--- config.mk ---
export PLATFORM = asap7
export DESIGN_NAME = wb_bram_slave_flat
export DESIGN_NICKNAME = d
export VERILOG_FILES = /design/src/rtl/wb_bram_pkg.sv /design/src/rtl/wb_bram_if.sv /design/src/rtl/wb_bram_slave.sv /design/src/flat_wrapper.sv
export SDC_FILE = /design/constraint.sdc
export NUM_CORES = 1
export LEC_CHECK = 0
export ABC_AREA = 0
export ABC_CLOCK_PERIOD_IN_PS = 1680
export BUFFER_PORTS_ARGS = -buffer_cell BUFx2_ASAP7_75t_R
export CAP_MARGIN = 10
export CORE_MARGIN = 1
export CORE_UTILIZATION = 43
export CORNER = TC
export DETAILED_ROUTE_END_ITERATION = 7
export GPL_ROUTABILITY_DRIVEN = 0
export PLACE_DENSITY = 0.69
export SKIP_LAST_GASP = 1
export SLEW_MARGIN = 20
export SYNTH_ARGS = -nofsm -noshare
export SYNTH_HDL_FRONTEND = slang
export SYNTH_SLANG_ARGS = --single-unit
--- constraint.sdc ---
# times in ps, capacitances in fF
create_clock -name clk -period 1680 [get_ports clk]
set_clock_uncertainty 15 [all_clocks]
set_input_delay 504 -clock clk [delete_from_list [all_inputs] [get_ports clk]]
set_output_delay 504 -clock clk [all_outputs]
set_load 10 [all_outputs]
--- src/rtl/wb_bram_pkg.sv ---
// Shared types, widths and the byte-lane merge helper for the Wishbone BRAM slave.
package wb_bram_pkg;

   localparam int unsigned DATA_WIDTH     = 32;
   localparam int unsigned ADDR_WIDTH     = 14;
   localparam int unsigned SEL_WIDTH      = DATA_WIDTH / 8;
   localparam int unsigned OFS_WIDTH      = $clog2(SEL_WIDTH);
   localparam int unsigned BUS_ADDR_WIDTH = ADDR_WIDTH + OFS_WIDTH;

   typedef enum logic [1:0] {
      IDLE,
      RD_WAIT,
      RMW,
      ACK
   } state_t;

   // Request captured when a strobe is accepted in IDLE
   typedef struct packed {
      logic [ADDR_WIDTH-1:0] addr;
      logic [DATA_WIDTH-1:0] wdata;
      logic [SEL_WIDTH-1:0]  sel;
   } req_t;

   function automatic logic [DATA_WIDTH-1:0] byte_merge(
      input logic [DATA_WIDTH-1:0] old_word,
      input logic [DATA_WIDTH-1:0] new_word,
      input logic [SEL_WIDTH-1:0]  sel
   );
      logic [DATA_WIDTH-1:0] merged;
      merged = old_word;
      for (int i = 0; i < SEL_WIDTH; i++) begin
         if (sel[i]) merged[8*i +: 8] = new_word[8*i +: 8];
      end
      return merged;
   endfunction

endpackage

--- src/rtl/wb_bram_if.sv ---
// Wishbone classic-cycle bus between a master and the BRAM slave.
interface wb_bram_if;
   import wb_bram_pkg::*;

   logic                      wb_cyc_i;
   logic                      wb_stb_i;
   logic                      wb_we_i;
   logic [BUS_ADDR_WIDTH-1:0] wb_adr_i;
   logic [DATA_WIDTH-1:0]     wb_dat_i;
   logic [SEL_WIDTH-1:0]      wb_sel_i;
   logic [DATA_WIDTH-1:0]     wb_dat_o;
   logic                      wb_ack_o;

   modport master (
      output wb_cyc_i, wb_stb_i, wb_we_i, wb_adr_i, wb_dat_i, wb_sel_i,
      input  wb_dat_o, wb_ack_o
   );

   modport slave (
      input  wb_cyc_i, wb_stb_i, wb_we_i, wb_adr_i, wb_dat_i, wb_sel_i,
      output wb_dat_o, wb_ack_o
   );
endinterface

--- src/rtl/wb_bram_slave.sv ---
// Wishbone slave fronting a single-port BRAM: hides read latency and
// turns byte-lane writes into read-modify-write of the full word.
module wb_bram_slave
   import wb_bram_pkg::*;
(
   input  logic                  clk,
   input  logic                  rst,
   wb_bram_if.slave              wb,
   output logic [ADDR_WIDTH-1:0] bram_addr,
   output logic                  bram_w_en,
   output logic [DATA_WIDTH-1:0] bram_wdata,
   input  logic [DATA_WIDTH-1:0] bram_rdata
);

   state_t                state_q, state_d;
   req_t                  req_q;
   logic [DATA_WIDTH-1:0] dat_q;

   logic                  req_c;
   logic                  full_c;
   logic                  zero_c;
   logic [ADDR_WIDTH-1:0] adr_word_c;
   logic                  unused_adr_ofs;

   assign adr_word_c     = wb.wb_adr_i[BUS_ADDR_WIDTH-1:OFS_WIDTH];
   assign unused_adr_ofs = ^wb.wb_adr_i[OFS_WIDTH-1:0];
   assign req_c          = wb.wb_cyc_i & wb.wb_stb_i;
   assign full_c         = &wb.wb_sel_i;
   assign zero_c         = ~|wb.wb_sel_i;

   always_ff @(posedge clk or posedge rst) begin
      if (rst) state_q <= IDLE;
      else     state_q <= state_d;
   end

   // Capture address, data and lanes on acceptance
   always_ff @(posedge clk or posedge rst) begin
      if (rst) begin
         req_q <= '0;
      end else if (state_q == IDLE && req_c) begin
         req_q <= '{addr: adr_word_c, wdata: wb.wb_dat_i, sel: wb.wb_sel_i};
      end
   end

   // Read data is held until the next completed read
   always_ff @(posedge clk or posedge rst) begin
      if (rst) begin
         dat_q <= '0;
      end else if (state_q == RD_WAIT && wb.wb_cyc_i) begin
         dat_q <= bram_rdata;
      end
   end

   always_comb begin
      state_d    = state_q;
      bram_addr  = adr_word_c;
      bram_w_en  = 1'b0;
      bram_wdata = '0;

      case (state_q)
         IDLE: begin
            if (req_c) begin
               if (!wb.wb_we_i) begin
                  state_d = RD_WAIT;
               end else if (full_c || zero_c) begin
                  state_d = ACK;
                  // Full-word writes go straight through; gated so reset never writes
                  if (full_c && !rst) begin
                     bram_w_en  = 1'b1;
                     bram_wdata = wb.wb_dat_i;
                  end
               end else begin
                  state_d = RMW;
               end
            end
         end
         RD_WAIT: begin
            bram_addr = req_q.addr;
            state_d   = wb.wb_cyc_i ? ACK : IDLE;
         end
         RMW: begin
            // bram_rdata holds the old word this cycle
            bram_addr  = req_q.addr;
            bram_wdata = byte_merge(bram_rdata, req_q.wdata, req_q.sel);
            bram_w_en  = wb.wb_cyc_i;
            state_d    = wb.wb_cyc_i ? ACK : IDLE;
         end
         ACK: begin
            state_d = IDLE;
         end
         default: begin
            state_d = IDLE;
         end
      endcase
   end

   assign wb.wb_ack_o = (state_q == ACK) & wb.wb_cyc_i;
   assign wb.wb_dat_o = dat_q;

endmodule

--- src/flat_wrapper.sv ---
// flat-port wrapper written by rule: the top's interface ports become plain ports
module wb_bram_slave_flat import wb_bram_pkg::*;
  (clk, rst, bram_addr, bram_w_en, bram_wdata, bram_rdata, wb_wb_cyc_i, wb_wb_stb_i, wb_wb_we_i, wb_wb_adr_i, wb_wb_dat_i, wb_wb_sel_i, wb_wb_dat_o, wb_wb_ack_o);
  wb_bram_if wb_i ();
  input  logic clk;
  input  logic rst;
  output logic [ADDR_WIDTH-1:0] bram_addr;
  output logic bram_w_en;
  output logic [DATA_WIDTH-1:0] bram_wdata;
  input  logic [DATA_WIDTH-1:0] bram_rdata;
  input wire logic [$bits(wb_i.wb_cyc_i)-1:0] wb_wb_cyc_i;
  input wire logic [$bits(wb_i.wb_stb_i)-1:0] wb_wb_stb_i;
  input wire logic [$bits(wb_i.wb_we_i)-1:0] wb_wb_we_i;
  input wire logic [$bits(wb_i.wb_adr_i)-1:0] wb_wb_adr_i;
  input wire logic [$bits(wb_i.wb_dat_i)-1:0] wb_wb_dat_i;
  input wire logic [$bits(wb_i.wb_sel_i)-1:0] wb_wb_sel_i;
  output wire logic [$bits(wb_i.wb_dat_o)-1:0] wb_wb_dat_o;
  output wire logic [$bits(wb_i.wb_ack_o)-1:0] wb_wb_ack_o;
  assign wb_i.wb_cyc_i = wb_wb_cyc_i;
  assign wb_i.wb_stb_i = wb_wb_stb_i;
  assign wb_i.wb_we_i = wb_wb_we_i;
  assign wb_i.wb_adr_i = wb_wb_adr_i;
  assign wb_i.wb_dat_i = wb_wb_dat_i;
  assign wb_i.wb_sel_i = wb_wb_sel_i;
  assign wb_wb_dat_o = wb_i.wb_dat_o;
  assign wb_wb_ack_o = wb_i.wb_ack_o;
  wb_bram_slave u_core (.clk(clk), .rst(rst), .wb(wb_i), .bram_addr(bram_addr), .bram_w_en(bram_w_en), .bram_wdata(bram_wdata), .bram_rdata(bram_rdata));
endmodule
==> metrics.csv, run 1 <==
metric,value,unit
Sequential Power Share,34.6,%
drt via density,6.70,
synthesized netlist cell count,550,
Final Power,0.272,mW
Initial Util,43.7,%
setup TNS,0,ps
Clock transition at path regs,21,ps
vias in the first global route,5620,
root buffer cell,BUFx4,
NetSw,0.123,mW
WL M4,190,um
P per Cell Area,3100,nW/um2
hold slack,42.2,ps
static leakage,62.5,nW
CP Class,in -> out,
Boundary Pins,169,
GRT Overall Usage,9.71,%
worst path arrival time,913,ps
core box area,162,um2
DR WL M3,821,um
Congestion Overflow GR,0,
crit start category,primary input,
fin crit period,1432,ps
hold_buf cts,0,
Initial DRC Count,78,
flop and latch count out of synthesis,84,
port bufs,166,
PostCTS Resize Cnt,0,
Filler Cell Count,924,
routed vias,5831,
CP Max Fanout,51,
Final Hold Fails,0,
largest net degree at the start of global routing,52,
DR pass1 iterations,4,
first-pass GRT wire length,2780,um
share of layout cells above drive strength 1,47.3,%
Wirelength per Cell,2.03,um
Worst-Margin Slew,248,ps
Die Span Y,14.9,um
setup bufs post-CTS,0,
Cell Int Power,0.150,mW
status,"complete, no violations",
final layout net count,864,
Worst EP required,1161,ps
Logic pwr share,54.1,%
share of the synthesized area in the top cell type,44.8,%
CTS H-tree lvls,3,
area grow syn2layout,23.8,%
post-synth cell types,20,
crit end category,output pin,
Hold WC Path Type,reg -> reg,
Final setup viols,0,
drt total wl,1760,um
diode count,0,
VDD IR-drop max,0.562,mV
Rows,47,
Sw Ratio,45.0,%
# DRC,0,
fmax,0.698,GHz
Slew Limit Headroom,22.6,%
clock share of power,11.3,%
Mapped Avg Cell Area,0.129,um2
register area share after synthesis,44.8,%
clk sinks,84,
Clock Tree Buf Depth,2,
Synth area leaders,"DFFASRHQNx1 45%, OA21x2 9.6%, INVx1 7.3%",
Die ar.,221,um2
RSZ-0062 raised after global routing,false,
cts bufs inserted,9,
Die X,14.9,um
fin crit share,85.2,%
Skew-Pair Late Insertion Delay,63,ps
post-route ant nets,0,
Post-Synthesis Cell Area,71.0,um2
# Max-Cap Violations,0,
max-slew violations,0,
Yosys top cell by area,DFFASRHQNx1,
number of synthesis warnings,1,
M2 WL,651,um
DP HPWL,1230,um
CTS tree,done,
==> per-layer routing <==
layer	GRT usage [%]	vias to the layer above	part of all wire [%]
M3	18.8	416	47
M6	0	0	0
M4	3.44	107	11
M7	0	-	0
M5	4.22	0	5.6
M1	-	2160	-
M2	21.2	3148	37
==> power groups by stage <==
stage | logic [mW] | registers [mW] | clock network, mW
final | 0.147 | 0.0942 | 0.0309
after global routing | 0.152 | 0.0954 | 0.0332
after CTS | 0.148 | 0.0943 | 0.0313
after detailed placement | 0.147 | 0.0960 | 0
after global placement | 0.146 | 0.0957 | 0
after floorplan | 0.123 | 0.0933 | 0
==> cell usage in the layout (no fill, tap or decap), drive strengths merged <==
cell type  instances
AND3               2
AND2              34
AOI21             32
OR4                1
AO32              32
OR2               50
OA21              67
INV              119
XOR2               1
NAND2             16
TIEHI             84
BUF              183
OR3                2
AND4              35
DFFASRHQN         84
AO21              34
==> worst max-delay path: stages <==
cell and delay [ps]:
BUFx2 64, AND4x2 133, AND4x2 101, AO32x2 53
BUFx2 39
==> metrics by stage <==
stage / instances / util (%) / area [um2] / setup slack [ps]
2_1_floorplan: 633 / - / 74.6 / 215
4_1_cts: 870 / 54.1 / 87.9 / 252
6_report: 870 / 54.1 / 87.9 / 248
3_5_place_dp: 858 / 53.4 / 86.7 / 252
5_1_grt: 870 / 54.1 / 87.9 / 237
3_3_place_gp: 858 / 53.4 / 86.7 / 259
==> Yosys cell counts, drive strengths merged <==
cell type  count
AO32          32
OR3            2
AND4          35
DFFASRHQN     84
AO21          34
OR2           50
INV          119
AND3           2
BUF           40
TIEHI          1
XOR2           1
OR4            1
NAND2         16
AOI21         32
OA21          67
AND2          34
==> state kept, by name (all words and copies together), names as in the netlist <==
signal / flops
u_core.wb.wb_dat_o: 32
u_core.req_q: 50
u_core.state_q: 2
==> final cells by class <==
| type | count | area, um2 | area share [%] |
|---|---|---|---|
| Clock buffer | 12 | 1.24 | 1.41 |
| Tap cell | 94 | 2.74 | 3.12 |
| Tie cell | 84 | 3.67 | 4.18 |
| Inverter | 119 | 5.23 | 5.95 |
| Multi-Input combinational cell | 306 | 30.7 | 34.9 |
| Sequential cell | 84 | 31.8 | 36.2 |
| Timing Repair Buffer | 171 | 12.5 | 14.3 |
==> logic make-up after synthesis <==
kind of cell | after synthesis | synth area share (%)
AOI/OAI and AO/OA | 165 | 24.9
buffers and inverters | 159 | 11.9
and+or+nand+nor | 140 | 18.0
DFF | 84 | 44.8
xor gates and xnor gates | 1 | 0.226
other | 1 | 0.0616
==> worst paths after layout <==
kind | slack (ps) | endpoint | cells past startpoint | startpoint
worst max-delay path | 248 | bram_wdata[17] | 5 | wb_wb_cyc_i
worst min-delay path | 42 | u_core.wb.wb_dat_o[9] | 1 | u_core.wb.wb_dat_o[9]
worst max register to register | 1265 | u_core.req_q[31] | 5 | u_core.state_q[0]
worst min register to register | 42 | u_core.wb.wb_dat_o[9] | 1 | u_core.wb.wb_dat_o[9]
max in group asynchronous | 1066 | u_core.req_q[39] | 3 | rst
min in group asynchronous | 444 | u_core.wb.wb_dat_o[22] | 2 | rst
(Power assumes the default switching activity.)
==> inputs of run 2 (changes only) <==
--- a/config.mk
+++ b/config.mk
@@ -10,11 +10,12 @@
 export BUFFER_PORTS_ARGS = -buffer_cell BUFx2_ASAP7_75t_R
 export CAP_MARGIN = 10
 export CORE_MARGIN = 1
-export CORE_UTILIZATION = 43
+export CORE_UTILIZATION = 52
 export CORNER = TC
 export DETAILED_ROUTE_END_ITERATION = 7
 export GPL_ROUTABILITY_DRIVEN = 0
-export PLACE_DENSITY = 0.69
+export PLACE_DENSITY_LB_ADDON = 0.05
+export RECOVER_POWER = 50
 export SKIP_LAST_GASP = 1
 export SLEW_MARGIN = 20
 export SYNTH_ARGS = -nofsm -noshare
==> metrics.csv, run 2 (same netlist as run 1, synthesis figures left out) <==
metric,value,unit,change
Die ar.,187,um2,-15%
"commonest non-fill, non-tap cell in the layout",BUFx2,,
"slowest stage delay, CP",130,ps,-3 ps
hold_buf cts,0,,unchanged
area grow syn2layout,24.2,%,
most frequent cells in the layout,"170 x BUFx2, 119 x INVx1, 84 x DFFASRHQNx1, 84 x TIEHIx1, 67 x OA21x2",,
DP HPWL,1200,um,-2.9%
Final Hold Fails,0,,unchanged
Clock Tree Buf Depth,2,,unchanged
vias in the first global route,5482,,-2.5%
"Critical Path, Cell by Cell",BUFx2 > AND4x2 > AND4x2 > AO32x2 > BUFx2,,
# Max-Cap Violations,0,,unchanged
hold slack,41.7,ps,-0.528 ps
GRT Overall Usage,10.9,%,+1.2 points
Worst path slowest cell,AND4x2,,
drt total wl,1690,um,-4.3%
post-route ant nets,0,,unchanged
static leakage,63.3,nW,+1.4%
DR pass1 iterations,3,,-1
Sw Ratio,44.5,%,-0.51 points
WL M4,212,um,+12%
# DRC,0,,unchanged
setup TNS,0,ps,unchanged
first-pass GRT wire length,2680,um,-3.6%
Boundary Pins,169,,unchanged
clk sinks,84,,unchanged
fmax,0.699,GHz,+0.15%
Sequential Power Share,34.1,%,-0.5 points
Slew Limit Headroom,-2.47,%,-25 points
Filler Cell Count,741,,-20%
Worst EP required,1161,ps,about the same
share of layout cells above drive strength 1,47.5,%,+0.21 points
drt via density,6.79,,+1.3%
cts bufs inserted,9,,unchanged
M2 WL,593,um,-8.9%
CP Max Fanout,51,,unchanged
root buffer cell,BUFx4,,
worst path arrival time,911,ps,-2 ps
Logic pwr share,53.2,%,-0.9 points
fin crit period,1430,ps,-2.11 ps
largest net degree at the start of global routing,52,,unchanged
Rows,42,,-11%
status,"complete, but fails checks",,
final layout net count,866,,+0.23%
Cell Int Power,0.153,mW,+2.4%
Worst-Margin Slew,328,ps,+80.3 ps
diode count,0,,unchanged
fin crit share,85.1,%,-0.13 points
crit start category,primary input,,
Die Span Y,13.7,um,-7.8%
routed vias,5872,,+0.70%
Hold WC Path Type,reg -> reg,,
failing checks,slew limit,,
RSZ-0062 raised after global routing,false,,
crit end category,output pin,,
Clock transition at path regs,24,ps,+3 ps
CP Class,in -> out,,
Wirelength per Cell,1.95,um,-3.7%
most flop-heavy register,u_core.req_q,,
port bufs,166,,unchanged
VDD IR-drop max,1.25,mV,+120%
Die X,13.7,um,-7.8%
DR WL M3,788,um,-4.0%
CTS H-tree lvls,3,,unchanged
post-placement cell count,848,,-1.2%
Final Power,0.276,mW,+1.5%
setup bufs post-CTS,0,,unchanged
core box area,132,um2,-19%
Initial DRC Count,128,,+64%
clock share of power,12.7,%,+1.4 points
Congestion Overflow GR,0,,unchanged
Skew-Pair Late Insertion Delay,64,ps,about the same
PostCTS Resize Cnt,0,,unchanged
Initial Util,53.9,%,+10 points
CTS tree,done,,
max reg flops,50,,unchanged
P per Cell Area,3130,nW/um2,+1.1%
post-route insts no fill,865,,-0.57%
Final setup viols,0,,unchanged
max-slew violations,38,,+38
NetSw,0.123,mW,+0.32%
## run 2: per-stage QoR
step	setup WS [ps]	utilization, %	cell area, um2
2_1_floorplan	215	-	74.6
3_3_place_gp	263	65.6	86.4
3_5_place_dp	262	65.6	86.4
4_1_cts	261	66.8	88.0
5_1_grt	245	67.0	88.2
6_report	250	67.0	88.2
## run 2: metal layers
layer	track usage (%)	up-vias	part of all wire [%]
M6	0	0	0
M7	0	-	0
M1	-	2167	-
M4	4.01	99	13
M3	20.6	515	47
M2	24.6	3091	35
M5	4.68	0	5.5
## run 2: final cells by class
class	instances	area (um2)	area share, %
inverters	119	5.21	5.90
well taps	84	2.45	2.78
clock inverters	1	0.0729	0.0826
flip-flops and latches	84	31.8	36.1
repair buffers	173	12.8	14.5
clock buffers	14	1.52	1.72
tie cells	84	3.67	4.16
multi-input cells	306	30.7	34.7
## run 2: worst paths after layout
check	from	cells past startpoint	slack (ps)	end
min in group asynchronous	rst	2	500	u_core.req_q[9]
hold / removal	u_core.wb.wb_dat_o[24]	1	42	u_core.wb.wb_dat_o[24]
hold reg to reg	u_core.wb.wb_dat_o[24]	1	42	u_core.wb.wb_dat_o[24]
setup reg to reg	u_core.state_q[1]	5	1216	u_core.wb.wb_dat_o[12]
max in group asynchronous	rst	3	938	u_core.wb.wb_dat_o[7]
setup / recovery	wb_wb_cyc_i	5	250	bram_wdata[8]
## run 2: critical path, delay by kind of cell
kind | cells | cell delay, ps
AOI/OAI and AO/OA | 1 | 53
buffers and inverters | 2 | 104
and+or+nand+nor | 2 | 230
## run 2: power groups by stage
stage          registers (mW)  logic [mW]  clock network [mW]
6_report               0.0943       0.147              0.0350
2_1_floorplan          0.0933       0.123                   0
5_1_grt                0.0954       0.152              0.0374
3_3_place_gp           0.0955       0.146                   0
3_5_place_dp           0.0959       0.147                   0
4_1_cts                0.0943       0.147              0.0355
==> inputs of run 3 (changes only) <==
--- a/config.mk
+++ b/config.mk
@@ -9,12 +9,13 @@
 export ABC_CLOCK_PERIOD_IN_PS = 1680
 export BUFFER_PORTS_ARGS = -buffer_cell BUFx2_ASAP7_75t_R
 export CAP_MARGIN = 10
+export CORE_ASPECT_RATIO = 0.8
 export CORE_MARGIN = 1
 export CORE_UTILIZATION = 52
 export CORNER = TC
 export DETAILED_ROUTE_END_ITERATION = 7
 export GPL_ROUTABILITY_DRIVEN = 0
-export PLACE_DENSITY_LB_ADDON = 0.05
+export PLACE_DENSITY = 0.81
 export RECOVER_POWER = 50
 export SKIP_LAST_GASP = 1
 export SLEW_MARGIN = 20
==> metrics.csv, run 3 (same netlist as run 1, synthesis figures left out) <==
metric,value,unit,change
RSZ-0062 raised after global routing,false,,
cts bufs inserted,9,,unchanged
multi-input logic area,30.7,um2,unchanged
clk sinks,84,,unchanged
CP Max Fanout,51,,unchanged
"commonest non-fill, non-tap cell in the layout",BUFx2,,
worst path arrival time,907,ps,-4 ps
Wirelength per Cell,1.97,um,+1.0%
max reg flops,50,,unchanged
Filler Cell Count,757,,+2.2%
setup TNS,0,ps,unchanged
Die X,15.1,um,+10%
PostCTS Resize Cnt,0,,unchanged
Boundary Pins,169,,unchanged
first-pass GRT wire length,2650,um,-1.2%
root buffer cell,BUFx4,,
DR pass1 iterations,4,,+1
Worst-Margin Slew,303,ps,-25.1 ps
hold slack,42.1,ps,+0.390 ps
Congestion Overflow GR,0,,unchanged
R2R Setup Slk,1217,ps,about the same
drt via density,6.89,,+1.5%
Rows,38,,-9.5%
Reg area,31.8,um2,unchanged
Initial Util,53.2,%,-0.75 points
port bufs,166,,unchanged
Final setup viols,0,,unchanged
Final Power,0.283,mW,+2.3%
most flop-heavy register,u_core.req_q,,
Hold WC Path Type,reg -> reg,,
P per Cell Area,3190,nW/um2,+1.8%
GRT Overall Usage,11.0,%,+0.080 points
Slew Limit Headroom,5.36,%,+7.8 points
hold_buf cts,0,,unchanged
Final Hold Fails,0,,unchanged
final layout net count,868,,+0.23%
pre-CTS worst setup slack,261,ps,-1.02 ps
Die Span Y,12.5,um,-9.0%
drt total wl,1690,um,+0.41%
Worst path slowest cell,AND4x2,,
setup bufs post-CTS,0,,unchanged
post-layout util,66.4,%,-0.60 points
"Critical Path, Cell by Cell",BUFx2 > AND4x2 > AND4x2 > AO32x2 > BUFx2,,
DP HPWL,1210,um,+1.1%
worst setup margin,254,ps,+4.36 ps
vias in the first global route,5567,,+1.6%
diode count,0,,unchanged
max-slew violations,0,,-100%
# Max-Cap Violations,0,,unchanged
largest net degree at the start of global routing,69,,+33%
static leakage,64.6,nW,+2.0%
area grow syn2layout,24.9,%,
CTS tree,done,,
most frequent cells in the layout,"168 x BUFx2, 119 x INVx1, 84 x DFFASRHQNx1, 84 x TIEHIx1, 67 x OA21x2",,
# DRC,0,,unchanged
share of layout cells above drive strength 1,47.7,%,+0.20 points
Worst EP required,1161,ps,about the same
"slowest stage delay, CP",132,ps,about the same
Die ar.,188,um2,+0.15%
CP Class,in -> out,,
VDD IR-drop max,0.925,mV,-26%
post-route ant nets,0,,unchanged
routed vias,5927,,+0.94%
crit end category,output pin,,
crit start category,primary input,,
fin crit period,1426,ps,-4.36 ps
status,"complete, no violations",,
fin crit share,84.9,%,-0.26 points
core box area,134,um2,+1.4%
CTS H-tree lvls,3,,unchanged
fmax,0.701,GHz,+0.31%
Initial DRC Count,191,,+49%
Clock transition at path regs,25,ps,about the same
Clock Tree Buf Depth,2,,unchanged
Skew-Pair Late Insertion Delay,64,ps,about the same
-- run 3: changes by cell type in the layout (fill, tap and decap cells not counted) --
| cell | before | now |
|---|---|---|
| BUFx6f | 2 | 4 |
| BUFx3 | 4 | 3 |
| BUFx10 | 1 | 2 |
| BUFx8 | 1 | 3 |
| INVx3 | 1 | 2 |
| BUFx2 | 170 | 168 |
-- run 3: worst paths after layout --
check / startpoint / end / cells past startpoint
setup / recovery: wb_wb_cyc_i / bram_wdata[10] / 5
hold / removal: u_core.wb.wb_dat_o[17] / u_core.wb.wb_dat_o[17] / 1
setup reg to reg: u_core.state_q[1] / u_core.wb.wb_dat_o[13] / 5
hold reg to reg: u_core.wb.wb_dat_o[17] / u_core.wb.wb_dat_o[17] / 1
max in group asynchronous: rst / u_core.wb.wb_dat_o[25] / 3
min in group asynchronous: rst / u_core.req_q[43] / 2
-- run 3: area by class of cell --
cell class | count | area share, %
Tap cell | 76 | 2.50
Clock buffer | 14 | 2.09
Clock inverter | 2 | 0.164
Sequential cell | 84 | 35.9
Multi-Input combinational cell | 306 | 34.6
Timing Repair Buffer | 175 | 14.8
Inverter | 119 | 5.87
Tie cell | 84 | 4.14
-- run 3: metal layers --
layer	vias to the layer above	GRT usage, %	wire length [um]
M1	2172	-	-
M2	3173	24.5	580
M3	481	21.1	773
M4	99	4.60	244
M5	2	4.00	91
M6	0	0	3
M7	-	0	0
-- run 3: worst max-delay path, delay by kind of cell --
family          cells  cell delay (ps)
simple gates        2              231
buf+inv             2              104
compound gates      1               52
-- run 3: stage by stage --
step / std cells / instance area [um2]
global placement: 840 / 86.2
finish: 860 / 88.7
global route: 860 / 88.7
detailed placement: 840 / 86.2
CTS: 856 / 88.2
floorplan: 633 / 74.6
-- run 3: power breakdown --
group | internal, mW | total, mW | switching (mW)
logic | 0.0556 | 0.148 | 0.0922
clock network | 0.0210 | 0.0406 | 0.0196
registers | 0.0818 | 0.0944 | 0.0126
total | 0.158 | 0.283 | 0.124
